File: config.mk
export PLATFORM = ihp-sg13g2
export DESIGN_NAME = cmd_seq_driver
export DESIGN_NICKNAME = d
export VERILOG_FILES = /design/src/rtl/cmd_seq_driver.sv
export SDC_FILE = /design/constraint.sdc
export NUM_CORES = 1
export LEC_CHECK = 0
export ABC_AREA = 1
export BUFFER_PORTS_ARGS = -buffer_cell sg13g2_buf_4
export CAP_MARGIN = 15
export CORE_MARGIN = 35
export CORE_UTILIZATION = 58
export CTS_CLUSTER_DIAMETER = 200
export DETAILED_ROUTE_END_ITERATION = 6
export PLACE_DENSITY = 0.92
export SETUP_SLACK_MARGIN = 0.02
export SLEW_MARGIN = 15
export SYNTH_ARGS = -nofsm -noshare
export SYNTH_HDL_FRONTEND = slang
export SYNTH_SLANG_ARGS = --single-unit
File: constraint.sdc
create_clock -name clk -period 1.7 [get_ports clk]
set_clock_uncertainty 0.1 [all_clocks]
set_input_delay 0.34 -clock clk [delete_from_list [all_inputs] [get_ports clk]]
set_output_delay 0.34 -clock clk [all_outputs]
set_load 0.01 [all_outputs]
File: src/rtl/cmd_seq_driver.sv
// Command sequencer that replays stored command words to a RemoteComm link and checks each response.
// Build option: define CMD_SEQ_CONT_EN to keep running remaining slots after an error instead of aborting.
module cmd_seq_driver #(
    parameter int          DEPTH = 8,
    parameter int          TMO_W = 20,
    parameter logic [7:0]  ACK   = 8'hA5,
    localparam int         AW    = (DEPTH > 1) ? $clog2(DEPTH) : 1,
    localparam int         CW    = $clog2(DEPTH + 1)
) (
    input  logic            clk,
    input  logic            rst_n,
    input  logic            wr_en,
    input  logic [AW-1:0]   wr_addr,
    input  logic [15:0]     wr_data,
    input  logic [CW-1:0]   num_cmds,
    input  logic            start,
    output logic [15:0]     cmd,
    output logic            snd_cmd,
    input  logic            cmd_snt,
    input  logic            resp_rdy,
    input  logic [7:0]      resp,
    output logic            busy,
    output logic            done,
    output logic            pass,
    output logic [1:0]      err_code,
    output logic [AW-1:0]   fail_idx,
    output logic [CW-1:0]   err_cnt
);

    // The wait counter holds the number of waiting cycles already spent; the cycle on which
    // it reads TMO_LAST is the (2^TMO_W-1)th waiting cycle, where the timeout fires.
    localparam logic [TMO_W-1:0] TMO_LAST = TMO_W'((64'd1 << TMO_W) - 64'd2);

    typedef enum logic [2:0] {
        S_IDLE,
        S_SEND,
        S_WAIT_SNT,
        S_WAIT_RESP,
        S_NEXT,
        S_DONE
    } state_t;

    state_t           state;
    logic [AW-1:0]    idx;
    logic [CW-1:0]    count;
    logic [TMO_W-1:0] tmo;
    logic [15:0]      mem [DEPTH];

    logic             tmo_fire;
    logic             last_slot;
    logic [CW-1:0]    num_sat;
    logic [CW-1:0]    err_cnt_inc;
    logic             err_ev;
    logic [1:0]       err_val;

    // Command memory has no reset so stored sequences survive a reset.
    always_ff @(posedge clk) begin
        if (wr_en && !busy) begin
            mem[wr_addr] <= wr_data;
        end
    end

    assign tmo_fire    = (tmo == TMO_LAST);
    assign last_slot   = (CW'(idx) == (count - 1'b1));
    assign num_sat     = (num_cmds > CW'(DEPTH)) ? CW'(DEPTH) : num_cmds;
    assign err_cnt_inc = (err_cnt == CW'(DEPTH)) ? err_cnt : (err_cnt + 1'b1);

    always_comb begin
        err_ev  = 1'b0;
        err_val = 2'd0;
        case (state)
            S_WAIT_SNT: begin
                if (!cmd_snt && tmo_fire) begin
                    err_ev  = 1'b1;
                    err_val = 2'd2;
                end
            end
            S_WAIT_RESP: begin
                // A response arriving on the timeout cycle still counts as a response.
                if (resp_rdy) begin
                    if (resp != ACK) begin
                        err_ev  = 1'b1;
                        err_val = 2'd1;
                    end
                end else if (tmo_fire) begin
                    err_ev  = 1'b1;
                    err_val = 2'd3;
                end
            end
            default: begin
                err_ev  = 1'b0;
                err_val = 2'd0;
            end
        endcase
    end

    always_ff @(posedge clk or negedge rst_n) begin
        if (!rst_n) begin
            state    <= S_IDLE;
            idx      <= '0;
            count    <= '0;
            tmo      <= '0;
            cmd      <= '0;
            snd_cmd  <= 1'b0;
            busy     <= 1'b0;
            done     <= 1'b0;
            pass     <= 1'b0;
            err_code <= 2'd0;
            fail_idx <= '0;
            err_cnt  <= '0;
        end else begin
            snd_cmd <= 1'b0;
            case (state)
                S_IDLE, S_DONE: begin
                    if (start) begin
                        done     <= 1'b0;
                        pass     <= 1'b0;
                        err_code <= 2'd0;
                        fail_idx <= '0;
                        err_cnt  <= '0;
                        idx      <= '0;
                        count    <= num_sat;
                        if (num_sat == '0) begin
                            state <= S_DONE;
                            done  <= 1'b1;
                            pass  <= 1'b1;
                        end else begin
                            state   <= S_SEND;
                            busy    <= 1'b1;
                            snd_cmd <= 1'b1;
                            cmd     <= mem[0];
                        end
                    end
                end
                S_SEND: begin
                    tmo   <= '0;
                    state <= S_WAIT_SNT;
                end
                S_WAIT_SNT: begin
                    if (cmd_snt) begin
                        tmo   <= '0;
                        state <= S_WAIT_RESP;
                    end else if (!tmo_fire) begin
                        tmo <= tmo + 1'b1;
                    end
                end
                S_WAIT_RESP: begin
                    if (resp_rdy) begin
                        if (resp == ACK) begin
                            state <= S_NEXT;
                        end
                    end else if (!tmo_fire) begin
                        tmo <= tmo + 1'b1;
                    end
                end
                S_NEXT: begin
                    if (last_slot) begin
                        state <= S_DONE;
                        busy  <= 1'b0;
                        done  <= 1'b1;
                        pass  <= (err_cnt == '0);
                    end else begin
                        idx     <= idx + 1'b1;
                        cmd     <= mem[idx + 1'b1];
                        snd_cmd <= 1'b1;
                        state   <= S_SEND;
                    end
                end
                default: begin
                    state <= S_IDLE;
                end
            endcase

            if (err_ev) begin
                err_cnt <= err_cnt_inc;
                if (err_code == 2'd0) begin
                    err_code <= err_val;
                    fail_idx <= idx;
                end
`ifdef CMD_SEQ_CONT_EN
                state <= S_NEXT;
`else
                state <= S_DONE;
                busy  <= 1'b0;
                done  <= 1'b1;
                pass  <= 1'b0;
`endif
            end
        end
    end

endmodule

**Yosys cells after proc, flatten, opt, wreduce, memory -nomap -nowiden**

Memory sizes are Yosys's and may differ from the RTL's.
Cells that the tools add are included.

- Bits in registers: 59
- Bits in latches: 0
- Memory bits (writable): 128
- Bits in read-only memories: 0
- Input bits: 37
- Output and inout port bits: 29
- Word-level logic and storage cells: 122
- Memories kept: 1

- Add/sub/neg operators: 4
- $mul: 0
- Div/mod/pow operators: 0
- $lt $le $gt $ge: 1
- Equal/unequal tests: 21
- Shift-type cells: 0
- Mux-type cells: 61
- Bitwise logic cells: 0
- Reductions and logical operators: 22

Memory list:

| memory | depth | bits a word | read ports | clocked after Yosys merged registers in | wr ports | line | RTL |
|---|---|---|---|---|---|---|---|
| mem | 8 | 16 | 2 | 0 | 1 | 47 | `logic [15:0] mem [DEPTH];` |

Operators by type and width:

| cell | count |
|---|---|
| 2-to-1 mux 20 bit | 3 |
| one-hot mux 20 bit (3 select lines) | 1 |
| 2-to-1 mux 16 bit | 3 |
| 2-to-1 mux 3 bit | 13 |
| one-hot mux 16 bit (2 select lines) | 1 |
| adder 20 x 1 -> 20 bit, second input constant | 1 |
| == test 20 bit, second input constant | 1 |
| 2-to-1 mux 1 bit | 20 |
| 2-to-1 mux 4 bit | 5 |
| inequality test 3 bit, second input constant | 6 |
| one-hot mux 3 bit (5 select lines) | 1 |
| 2-to-1 mux 2 bit | 7 |
| AND reduction 4 bit | 3 |
| inequality test 2 bit, second input constant | 5 |
| one-hot mux 1 bit (2 select lines) | 5 |
| AND reduction 3 bit | 3 |
| == test 8 bit, second input constant | 1 |
| logical NOT 4 bit | 2 |
| inequality test 8 bit, second input constant | 1 |
| == test 3 x 2 -> 1 bit, second input constant | 2 |
| == test 3 bit, second input constant | 2 |
| one-hot mux 3 bit (2 select lines) | 1 |
| nonzero test 2 bit | 3 |
| nonzero test 3 bit | 2 |
| 14 further kinds | 17 |

**Logic depth before layout (Yosys ltp)**

Gate-level depths: netlist of the first run.

- Depth after elaboration: 7
- Depth in mapped cells: 13
- Depth with buffers taken out: 13

**Least setup slack after synthesis of the first run**

Ideal clock, no wire load.

- Path kind: input-to-reg
- From: input port resp_rdy
- To: register tmo[18]
- Setup time: 116 ps
- Arrival: 1048 ps
- Required time: 1484 ps
- Slack: 436 ps
- Stages: 9
- Path buffers: 1
- Cell sequence: inv_1 nor2_2 nor2b_2 buf_8 nand4_1 nor2b_2 nand2b_2 nand2b_2 and2_1

- Word-level cells in the longest chain between the ends: 2

Ends and longest elaborated chain:

| element | line | RTL |
|---|---|---|
| from (decl) | 20 | `input logic resp_rdy,` |
| inequality test 2 bit (no source line) | -- |  |
| AND reduction 2 bit (no source line) | -- |  |
| to (signal assigned) | 144 | `tmo <= tmo + 1'b1;` |
| to (signal assigned) | 153 | `tmo <= tmo + 1'b1;` |
| to (decl) | 46 | `logic [TMO_W-1:0] tmo;` |

Every way passes these cells.
A chain may end at the register's enable or synchronous reset.

**Worst setup path after layout of the first run**

- From: register state[0]
- To: register cmd[0]

- Word-level cells in the longest chain between the ends: 4
- Elaborated cells on any way between the ends: 10
- Classes of those cells: eq/ne (5); mux (1); reduce/logical (4)

Ends and longest elaborated chain:

| element | line | RTL |
|---|---|---|
| from (decl) | 43 | `state_t state;` |
| from (signal assigned) | 99 | `state <= S_IDLE;` |
| from (signal assigned) | 124 | `state <= S_DONE;` |
| from (signal assigned) | 128 | `state <= S_SEND;` |
| == test 3 bit / logical NOT 3 bit (equally long branches) | 113 | `case (state)` |
| OR reduction 2 bit | 113 |  |
| inequality test 2 bit (no source line) / nonzero test 2 bit (equally long branches) | -- |  |
| AND reduction 4 bit (no source line) | -- |  |
| to (signal assigned) | 131 | `cmd <= mem[0];` |
| to (signal assigned) | 164 | `cmd <= mem[idx + 1'b1];` |
| to (decl) | 17 | `output logic [15:0] cmd,` |

Parallel ways exist; a longest one is shown, timed or not.

==> impl_metrics.toml, run 1 <==
[detailed_routing]
wl_metal2_um = 17100
dr_wl_metal4_um = 2000
drtAntennaViolNets = 0
wl_per_cell_um = 26.4
wl_um = 32900
dr_wl_metal3_um = 13700
drc = 0
dr.pass1.iters = 4
drt_iter0_drc = 508
vias = 7745
viasPerCell = 6.22

[run_status]
violations = "max-fanout violations"
status = "finished with violations"

[clock_network]
post_cts_resize_count = 0
clock_sinks = 187
clkTransAtPathRegs_ns = 0.03
postCtsHoldBufs = 0
cts_tree = "done"
numCtsBuffers = 49
clock-root-buffer = "buf_8"
clk_latency_ns = 0.37
cts_max_level = 5
postCtsSetupBuffers = 0
cts.path.max_buffers = 3

[hold_path]
min_to = "mem[7][5]$_DFFE_PP_"
min_from = "wr_data[5]"
hp-class = "input port to flip-flop"
hold_depth = 3

[timing]
finalHoldViolations = 0
setup_tns_ns = 0
finalCriticalPeriod_ns = 1.55
setup_violations = 0
drv_fanout = 1
min_period_over_period_pct = 91.3
slew_headroom_pct = 83.0
whs_ns = 0.0422
max_freq_mhz = 645
setup_slack_ns = 0.149
slew_viol_final = 0
rsz0062_at_grt = "false"
worst_pin_slew_ns = 0.427

[synth]
yosysSeqAreaShare_pct = 58.6
syn_inst = 953
ys_types = 34
synth_top_cell_area_share_pct = 58.6
yosysMostFrequentCell = "nand2_1"
synth_area_leaders = "dfrbpq_1 (59%), nand2_1 (9.7%), o21ai_1 (6.8%), a21oi_1 (4.5%), nor2_1 (4.0%)"
synth_area_leader_cell = "dfrbpq_1"
synth_common_cells = "nand2_1 (208), dfrbpq_1 (187), o21ai_1 (117)"
ys.warnings.count = 1
syn_area_per_cell_sq_um = 16.4
syn_area_sq_um = 15600
synth.ff_latch_count = 187
synth_top_flop_cell = "dfrbpq_1"

[worst_setup_path]
path_max_fanout = 7
rr_startpoint = "state[0]$_DFFE_PN0P_"
critical_path_arrival_ns = 1.70
r2r_end = "cmd[0]$_DFFE_PN0P_"
endpoint_kind = "flip-flop"
critPathKind = "flip-flop to flip-flop"
crit_path_start_kind = "flip-flop"
required_ns = 1.85
worst-r2r-setup-slack_ns = 0.15
reg2reg_depth = 10

[final_layout]
seq_area_sq_um = 9160
num_antenna_cells = 0
multi_input_area_sq_um = 5670
nFillCells = 1065
layout.nets = 1280
fin_area_sq_um = 19400
drive_above_1_share_pct = 12.4
syn2layout_area_growth_pct = 24.0
final_util_pct = 74.5

[global_route]
grt_max_degree = 17
grt_usage_pct = 7.86
grt_antenna_before_repair = 0
grt_pass1_wl_um = 50800
grt_pass1_vias = 7507
overflow = 0

[die]
die_h_um = 234
coreArea_sq_um = 26000
dieWidth_um = 234
initial_utilization_pct = 60.1
rows = 42
die_area_sq_um = 54800
tap_cells = 0
io_pins = 66

[power]
leakagePower_nw = 562
power_density_nw_per_um2 = 853
ir_drop_mv = 16.7

[run]
maxCapViolCount = 0

[place]
gp_congestion = 0.534
pre_cts_ws_ns = 0.140
portBuffers = 65
dp_hpwl_um = 24200
postPlaceCellArea_sq_um = 17800
## cells in the final DEF, fill, tap and decap left out, drive strengths merged, types with 11 or more instances in the layout
cell type / instances
nor3: 16
inv: 70
nor2b: 15
nand3: 22
o21ai: 117
nand2: 212
dfrbpq: 187
nor2: 92
a221oi: 11
tiehi: 128
buf: 210
nand2b: 12
a22oi: 52
a21oi: 79
## stage by stage
step / total power (W) / instances
finish: 0.0165 / 1246
global route: 0.0172 / 1246
CTS: 0.0165 / 1246
detailed placement: 0.0123 / 1192
global placement: 0.0120 / 1192
floorplan: 0.0110 / 1080
## worst max path at each step
stage	startpoint	end	depth (start not counted)
floorplan	resp_rdy	tmo[18]$_DFFE_PN0P_	9
global placement	num_cmds[2]	cmd[11]$_DFFE_PN0P_	7
detailed placement	num_cmds[2]	cmd[0]$_DFFE_PN0P_	7
CTS	state[0]$_DFFE_PN0P_	cmd[0]$_DFFE_PN0P_	10
global route	state[0]$_DFFE_PN0P_	cmd[0]$_DFFE_PN0P_	10
finish	state[0]$_DFFE_PN0P_	cmd[0]$_DFFE_PN0P_	10
## cell families after synthesis
family | synth area share, %
flip-flops | 58.6
XOR/XNOR | 0.557
buffers and inverters | 5.05
other | 0.0465
AO/OA/AOI/OAI | 16.2
AND/OR/NAND/NOR | 19.5
## layout make-up
| class | count | area share, % |
|---|---|---|
| sequential | 187 | 47.3 |
| multi-input combinational | 651 | 29.2 |
| timing repair buffer | 161 | 8.87 |
| clock buffer | 49 | 7.76 |
| tie | 128 | 4.80 |
| inverter | 65 | 1.89 |
| clock inverter | 5 | 0.140 |
## where the power goes
part | switching, W | internal, W | total [W]
logic | 0.00195 | 0.00135 | 0.00331
registers | 0.000719 | 0.00834 | 0.00906
clock network | 0.00137 | 0.00280 | 0.00417
total | 0.00404 | 0.0125 | 0.0165
## metal layers
layer | share of wire, % | vias up | global-route usage, %
Metal5 | 0.073 | - | 0
Metal4 | 6.1 | 4 | 0.242
Metal3 | 42 | 347 | 11.9
Metal2 | 52 | 3579 | 20.2
Metal1 | - | 3815 | -
## worst max-delay path, stage by stage, from the launching register on
cell	delay, ns
dfrbpq_1	0.21
nor2_1	0.11
nand2_1	0.13
inv_2	0.12
nand3_1	0.12
nor2_2	0.11
a21oi_2	0.10
nand2_2	0.12
buf_1	0.17
nor3_1	0.08
nor2_1	0.06
## registers in the layout (all words and copies together) (netlist names), 2 cells and up
name      count
err_code      2
state         3
cmd          16
tmo          20
err_cnt       4
fail_idx      3
count         4
idx           3
mem         128
Note: power is estimated with default switching activity, not from simulation.
==> run 2, diff against run 1 <==
--- a/config.mk
+++ b/config.mk
@@ -12,6 +12,7 @@
 export CORE_UTILIZATION = 58
 export CTS_CLUSTER_DIAMETER = 200
 export DETAILED_ROUTE_END_ITERATION = 6
+export HOLD_SLACK_MARGIN = 0.08
 export PLACE_DENSITY = 0.92
 export SETUP_SLACK_MARGIN = 0.02
 export SLEW_MARGIN = 15
==> run 2 against run 1 <==
  * Combinational power about the same
  * Clock power about the same
  * Sequential share of layout area is 0.20 points lower
  * Wire length grew 0.49%
  * The flow still finishes with violations (max-fanout violations)
  * Die area unchanged
  * Non-clock buffer count up 5
  * Largest cell class unchanged
  * Largest power group unchanged
  * Cell area increased by 0.42%
  * Worst setup slack got worse by 0.060 ns
  * Maximum frequency fell by 3.7%
  * Critical endpoint unchanged
==> impl_metrics.toml, run 2 (same netlist as run 1, synthesis figures left out) <==
[run_status]
status = "finished with violations"
violations = "max-fanout violations"

[worst_setup_path]
critPathKind = "input port to flip-flop"
reg2reg_depth = 10
rr_startpoint = "state[0]$_DFFE_PN0P_"
path_max_fanout = 7
critical_path_arrival_ns = 1.76
required_ns = 1.85
crit_path_start_kind = "input port"
r2r_end = "cmd[0]$_DFFE_PN0P_"
endpoint_kind = "flip-flop"
crit_path_start = "num_cmds[2]"
worst-r2r-setup-slack_ns = 0.15

[die]
dieWidth_um = 234
initial_utilization_pct = 60.1
io_pins = 66
die_h_um = 234
coreArea_sq_um = 26000
tap_cells = 0
rows = 42
die_area_sq_um = 54800

[timing]
finalHoldViolations = 0
slew_headroom_pct = 83.7
whs_ns = 0.112
slew_viol_final = 0
finalCriticalPeriod_ns = 1.61
min_period_over_period_pct = 94.8
max_freq_mhz = 621
drv_fanout = 1
rsz0062_at_grt = "false"
setup_violations = 0
setup_tns_ns = 0
worst_pin_slew_ns = 0.409

[power]
power_density_nw_per_um2 = 851
swShare_pct = 24.5
leakagePower_nw = 559
clockPowerShare_pct = 25.2
ir_drop_mv = 16.7
combPwrFrac_pct = 20.1
netSwitchingPower_w = 0.00405
cellInternalPower_w = 0.0125
power_frac_seq_pct = 54.7

[clock_network]
clkTransAtPathRegs_ns = 0.03
clock-root-buffer = "buf_8"
postCtsSetupBuffers = 0
numCtsBuffers = 49
cts_tree = "done"
clock_sinks = 187
cts.path.max_buffers = 3
cts_max_level = 5
clk_latency_ns = 0.37

[detailed_routing]
wl_per_cell_um = 26.4
dr.pass1.iters = 5
drt_iter0_drc = 519
vias = 7755
drtAntennaViolNets = 0
viasPerCell = 6.20
wl_um = 33000
drc = 0

[global_route]
grt_antenna_before_repair = 0
grt_usage_pct = 7.90
grt_pass1_wl_um = 51100
overflow = 0
grt_max_degree = 17
grt_pass1_vias = 7553

[hold_path]
hold_depth = 3
min_from = "num_cmds[3]"
min_to = "count[3]$_DFFE_PN0P_"
hp-class = "input port to flip-flop"

[final_layout]
final_common_cell = "nand2_1"
layout.nets = 1285
multi_input_area_sq_um = 5670
mostFrequentLayoutCells = "nand2_1 (208), dfrbpq_1 (187), tiehi (128)"
syn2layout_area_growth_pct = 24.5
regMostFlops = "mem"
seq_area_sq_um = 9160
nFillCells = 1058
top_regs = "mem x128, tmo x20, cmd x16"
largest_register_ffs = 128
num_antenna_cells = 0
drive_above_1_share_pct = 12.4

[place]
gp_congestion = 0.534
dp_hpwl_um = 24200
portBuffers = 65

[run]
maxCapViolCount = 0
## run 2: cell types whose count changed in the layout (fill, tap and decap cells not counted)
cell           before  now
dlygate4sd3_1       0    5
## run 2: worst max-delay path by stage
stage,end,slack (ns)
detailed placement,cmd[0]$_DFFE_PN0P_,0.14
finish,cmd[0]$_DFFE_PN0P_,0.09
floorplan,tmo[18]$_DFFE_PN0P_,0.44
global route,cmd[0]$_DFFE_PN0P_,0.02
CTS,cmd[0]$_DFFE_PN0P_,0.14
global placement,cmd[11]$_DFFE_PN0P_,0.20
## run 2: cell type report
cell class / instances / area share [%]
flip-flops and latches: 187 / 47.1
inverters: 65 / 1.88
clock buffers: 49 / 7.73
clock inverters: 5 / 0.140
tie cells: 128 / 4.78
multi-input cells: 651 / 29.1
repair buffers: 166 / 9.25
## run 2: per-stage QoR
step	setup WS (ns)	total power [W]	cells	area [sq um]	util, %
floorplan	0.436	0.0110	1080	16500	-
global placement	0.200	0.0120	1192	17800	68.6
global route	0.0208	0.0172	1251	19500	74.9
finish	0.0884	0.0166	1251	19500	74.9
detailed placement	0.140	0.0123	1192	17800	68.6
CTS	0.138	0.0165	1251	19500	74.9
## run 2: layer usage
metal / track usage, % / vias to the layer above / wire length (um)
Metal5: 0 / - / 36
Metal4: 0.257 / 7 / 2190
Metal3: 11.9 / 367 / 13700
Metal2: 20.3 / 3560 / 17100
Metal1: - / 3821 / -
## run 2: worst max-delay path: stages
cell           delay (ns)
dlygate4sd3_1        0.37
buf_4                0.08
nor4_1               0.32
nand2_1              0.20
nand2_2              0.13
buf_1                0.17
nor3_1               0.08
nor2_1               0.07
## run 2: power by group through the flow
stage          registers [W]  logic, W  clock network (W)
3_5_place_dp         0.00907   0.00320                  0
6_report             0.00906   0.00332            0.00417
2_1_floorplan        0.00885   0.00211                  0
4_1_cts              0.00905   0.00328            0.00419
5_1_grt              0.00917   0.00367            0.00438
3_3_place_gp         0.00902   0.00303                  0
## run 2: what timing repair did
action	CTS	global route
resized for setup	0	1
endpoints found under the hold margin	8	0
hold buffers	5	0
setup endpoints to repair	0	1
==> run 3, diff against run 2 <==
--- a/config.mk
+++ b/config.mk
@@ -15,7 +15,6 @@
 export HOLD_SLACK_MARGIN = 0.08
 export PLACE_DENSITY = 0.92
 export SETUP_SLACK_MARGIN = 0.02
-export SLEW_MARGIN = 15
 export SYNTH_ARGS = -nofsm -noshare
 export SYNTH_HDL_FRONTEND = slang
 export SYNTH_SLANG_ARGS = --single-unit
==> constraint.sdc (replaced) <==
create_clock -name clk -period 2 [get_ports clk]
set_clock_uncertainty 0.1 [all_clocks]
set_input_delay 0.4 -clock clk [delete_from_list [all_inputs] [get_ports clk]]
set_output_delay 0.4 -clock clk [all_outputs]
set_load 0.01 [all_outputs]
==> run 3 against run 2 <==
  * The flow still finishes with violations (max-fanout violations)
  * Non-clock buffer count shrank 9
  * Cell area decreased by 0.79%
  * Cell count shrank 0.72%
  * Sequential share of layout area is 0.38 points higher
  * Register-to-register slack gained 0.24 ns
  * First-iteration DRC count up 0.96%
  * Critical path depth did not move
==> impl_metrics.toml, run 3 (same netlist as run 1, synthesis figures left out) <==
[place]
postPlaceCellArea_sq_um = 17700
dp_hpwl_um = 24600
gp_congestion = 0.532
portBuffers = 65

[final_layout]
largest_register_ffs = 128
mostFrequentLayoutCells = "nand2_1 (208), dfrbpq_1 (187), tiehi (128)"
layout.nets = 1276
final_common_cell = "nand2_1"
multi_input_area_sq_um = 5670
fin_area_sq_um = 19300
seq_area_sq_um = 9160
num_antenna_cells = 0
nFillCells = 1049
drive_above_1_share_pct = 11.4
regMostFlops = "mem"
top_regs = "mem x128, tmo x20, cmd x16"
syn2layout_area_growth_pct = 23.5

[detailed_routing]
drt_iter0_drc = 524
dr_wl_metal3_um = 14000
vias = 7713
drc = 0
drtAntennaViolNets = 0
wl_per_cell_um = 27.1
dr.pass1.iters = 5
wl_um = 33700
top_layer = "Metal5"
viasPerCell = 6.21
dr_wl_metal4_um = 1970
wl_metal2_um = 17700

[die]
initial_utilization_pct = 60.1
coreArea_sq_um = 26000
io_pins = 66
die_area_sq_um = 54800
die_h_um = 234
tap_cells = 0
dieWidth_um = 234
rows = 42

[worst_setup_path]
critical_path_arrival_ns = 1.80
required_ns = 2.14
critPathKind = "input port to flip-flop"
path_max_fanout = 8
rr_startpoint = "state[0]$_DFFE_PN0P_"
endpoint_kind = "flip-flop"
crit_path_start_kind = "input port"
crit_path_start = "num_cmds[1]"

[timing]
whs_ns = 0.128
setup_violations = 0
max_freq_mhz = 601
rsz0062_at_grt = "false"
min_period_over_period_pct = 83.2
finalCriticalPeriod_ns = 1.66
worst_pin_slew_ns = 0.444
slew_viol_final = 0
drv_fanout = 1
slew_headroom_pct = 82.3
setup_tns_ns = 0
finalHoldViolations = 0

[clock_network]
clk_latency_ns = 0.37
cts_tree = "done"
cts_max_level = 5
cts.path.max_buffers = 3
postCtsSetupBuffers = 0
clkTransAtPathRegs_ns = 0.03
numCtsBuffers = 49
clock_sinks = 187
clock-root-buffer = "buf_8"

[run_status]
violations = "max-fanout violations"
status = "finished with violations"

[global_route]
grt_antenna_before_repair = 0
overflow = 0
grt_pass1_wl_um = 51700
grt_pass1_vias = 7426
grt_max_degree = 17
grt_usage_pct = 8.02

[power]
ir_drop_mv = 11.8
leakagePower_nw = 563
power_density_nw_per_um2 = 727

[run]
maxCapViolCount = 0

[hold_path]
hp-class = "input port to flip-flop"
min_from = "num_cmds[2]"
==> run 3: cell count changes in the layout (fill, tap and decap cells not counted) <==
cell and delta:
buf_1 +6, buf_2 -6, buf_4 -6, buf_8 -1
dlygate4sd3_1 -2
==> run 3: report_power, final <==
part | internal (W) | switching (W)
registers | 0.00709 | 0.000616
logic | 0.00110 | 0.00166
clock network | 0.00238 | 0.00118
==> run 3: repair_timing <==
item | CTS | global route
hold buffers | 1 | 2
resized for setup | 0 | 0
endpoints found under the hold margin | 2 | 2
==> run 3: layout make-up <==
type / instances / share of cell area, %
multi-input cells: 651 / 29.4
repair buffers: 157 / 8.53
clock buffers: 49 / 7.79
clock inverters: 5 / 0.141
tie cells: 128 / 4.81
inverters: 65 / 1.90
flip-flops and latches: 187 / 47.5
==> run 3: worst paths after layout <==
| path | end | slack [ns] | cells after the start |
|---|---|---|---|
| worst max-delay path | cmd[13]$_DFFE_PN0P_ | 0.34 | 8 |
| worst min-delay path | count[2]$_DFFE_PN0P_ | 0.13 | 3 |
| worst max register to register | cmd[13]$_DFFE_PN0P_ | 0.39 | 10 |
| worst min register to register | tmo[19]$_DFFE_PN0P_ | 0.19 | 2 |
| max in group asynchronous | tmo[13]$_DFFE_PN0P_ | 0.78 | 4 |
| min in group asynchronous | err_cnt[3]$_DFFE_PN0P_ | 0.49 | 2 |
==> run 3: metal layers <==
layer	global-route usage, %	up-vias
Metal5	0	-
Metal4	0.296	10
Metal3	11.9	343
Metal2	20.8	3554
Metal1	-	3806
==> run 3: through the flow <==
| stage | utilization [%] | power [W] | std cells | worst slack, ns |
|---|---|---|---|---|
| finish | 74.3 | 0.0140 | 1242 | 0.336 |
| CTS | 74.1 | 0.0140 | 1240 | 0.399 |
| floorplan | - | 0.00932 | 1080 | 0.676 |
| global route | 74.3 | 0.0146 | 1242 | 0.282 |
| global placement | 68.2 | 0.0102 | 1185 | 0.420 |
| detailed placement | 68.2 | 0.0104 | 1185 | 0.351 |
==> run 3: critical path, stage by stage <==
cell	delay [ns]
dlygate4sd3_1	0.36
buf_4	0.08
nor4_1	0.29
nand2_1	0.20
nand2_2	0.15
buf_1	0.19
nand2_1	0.08
o21ai_1	0.05
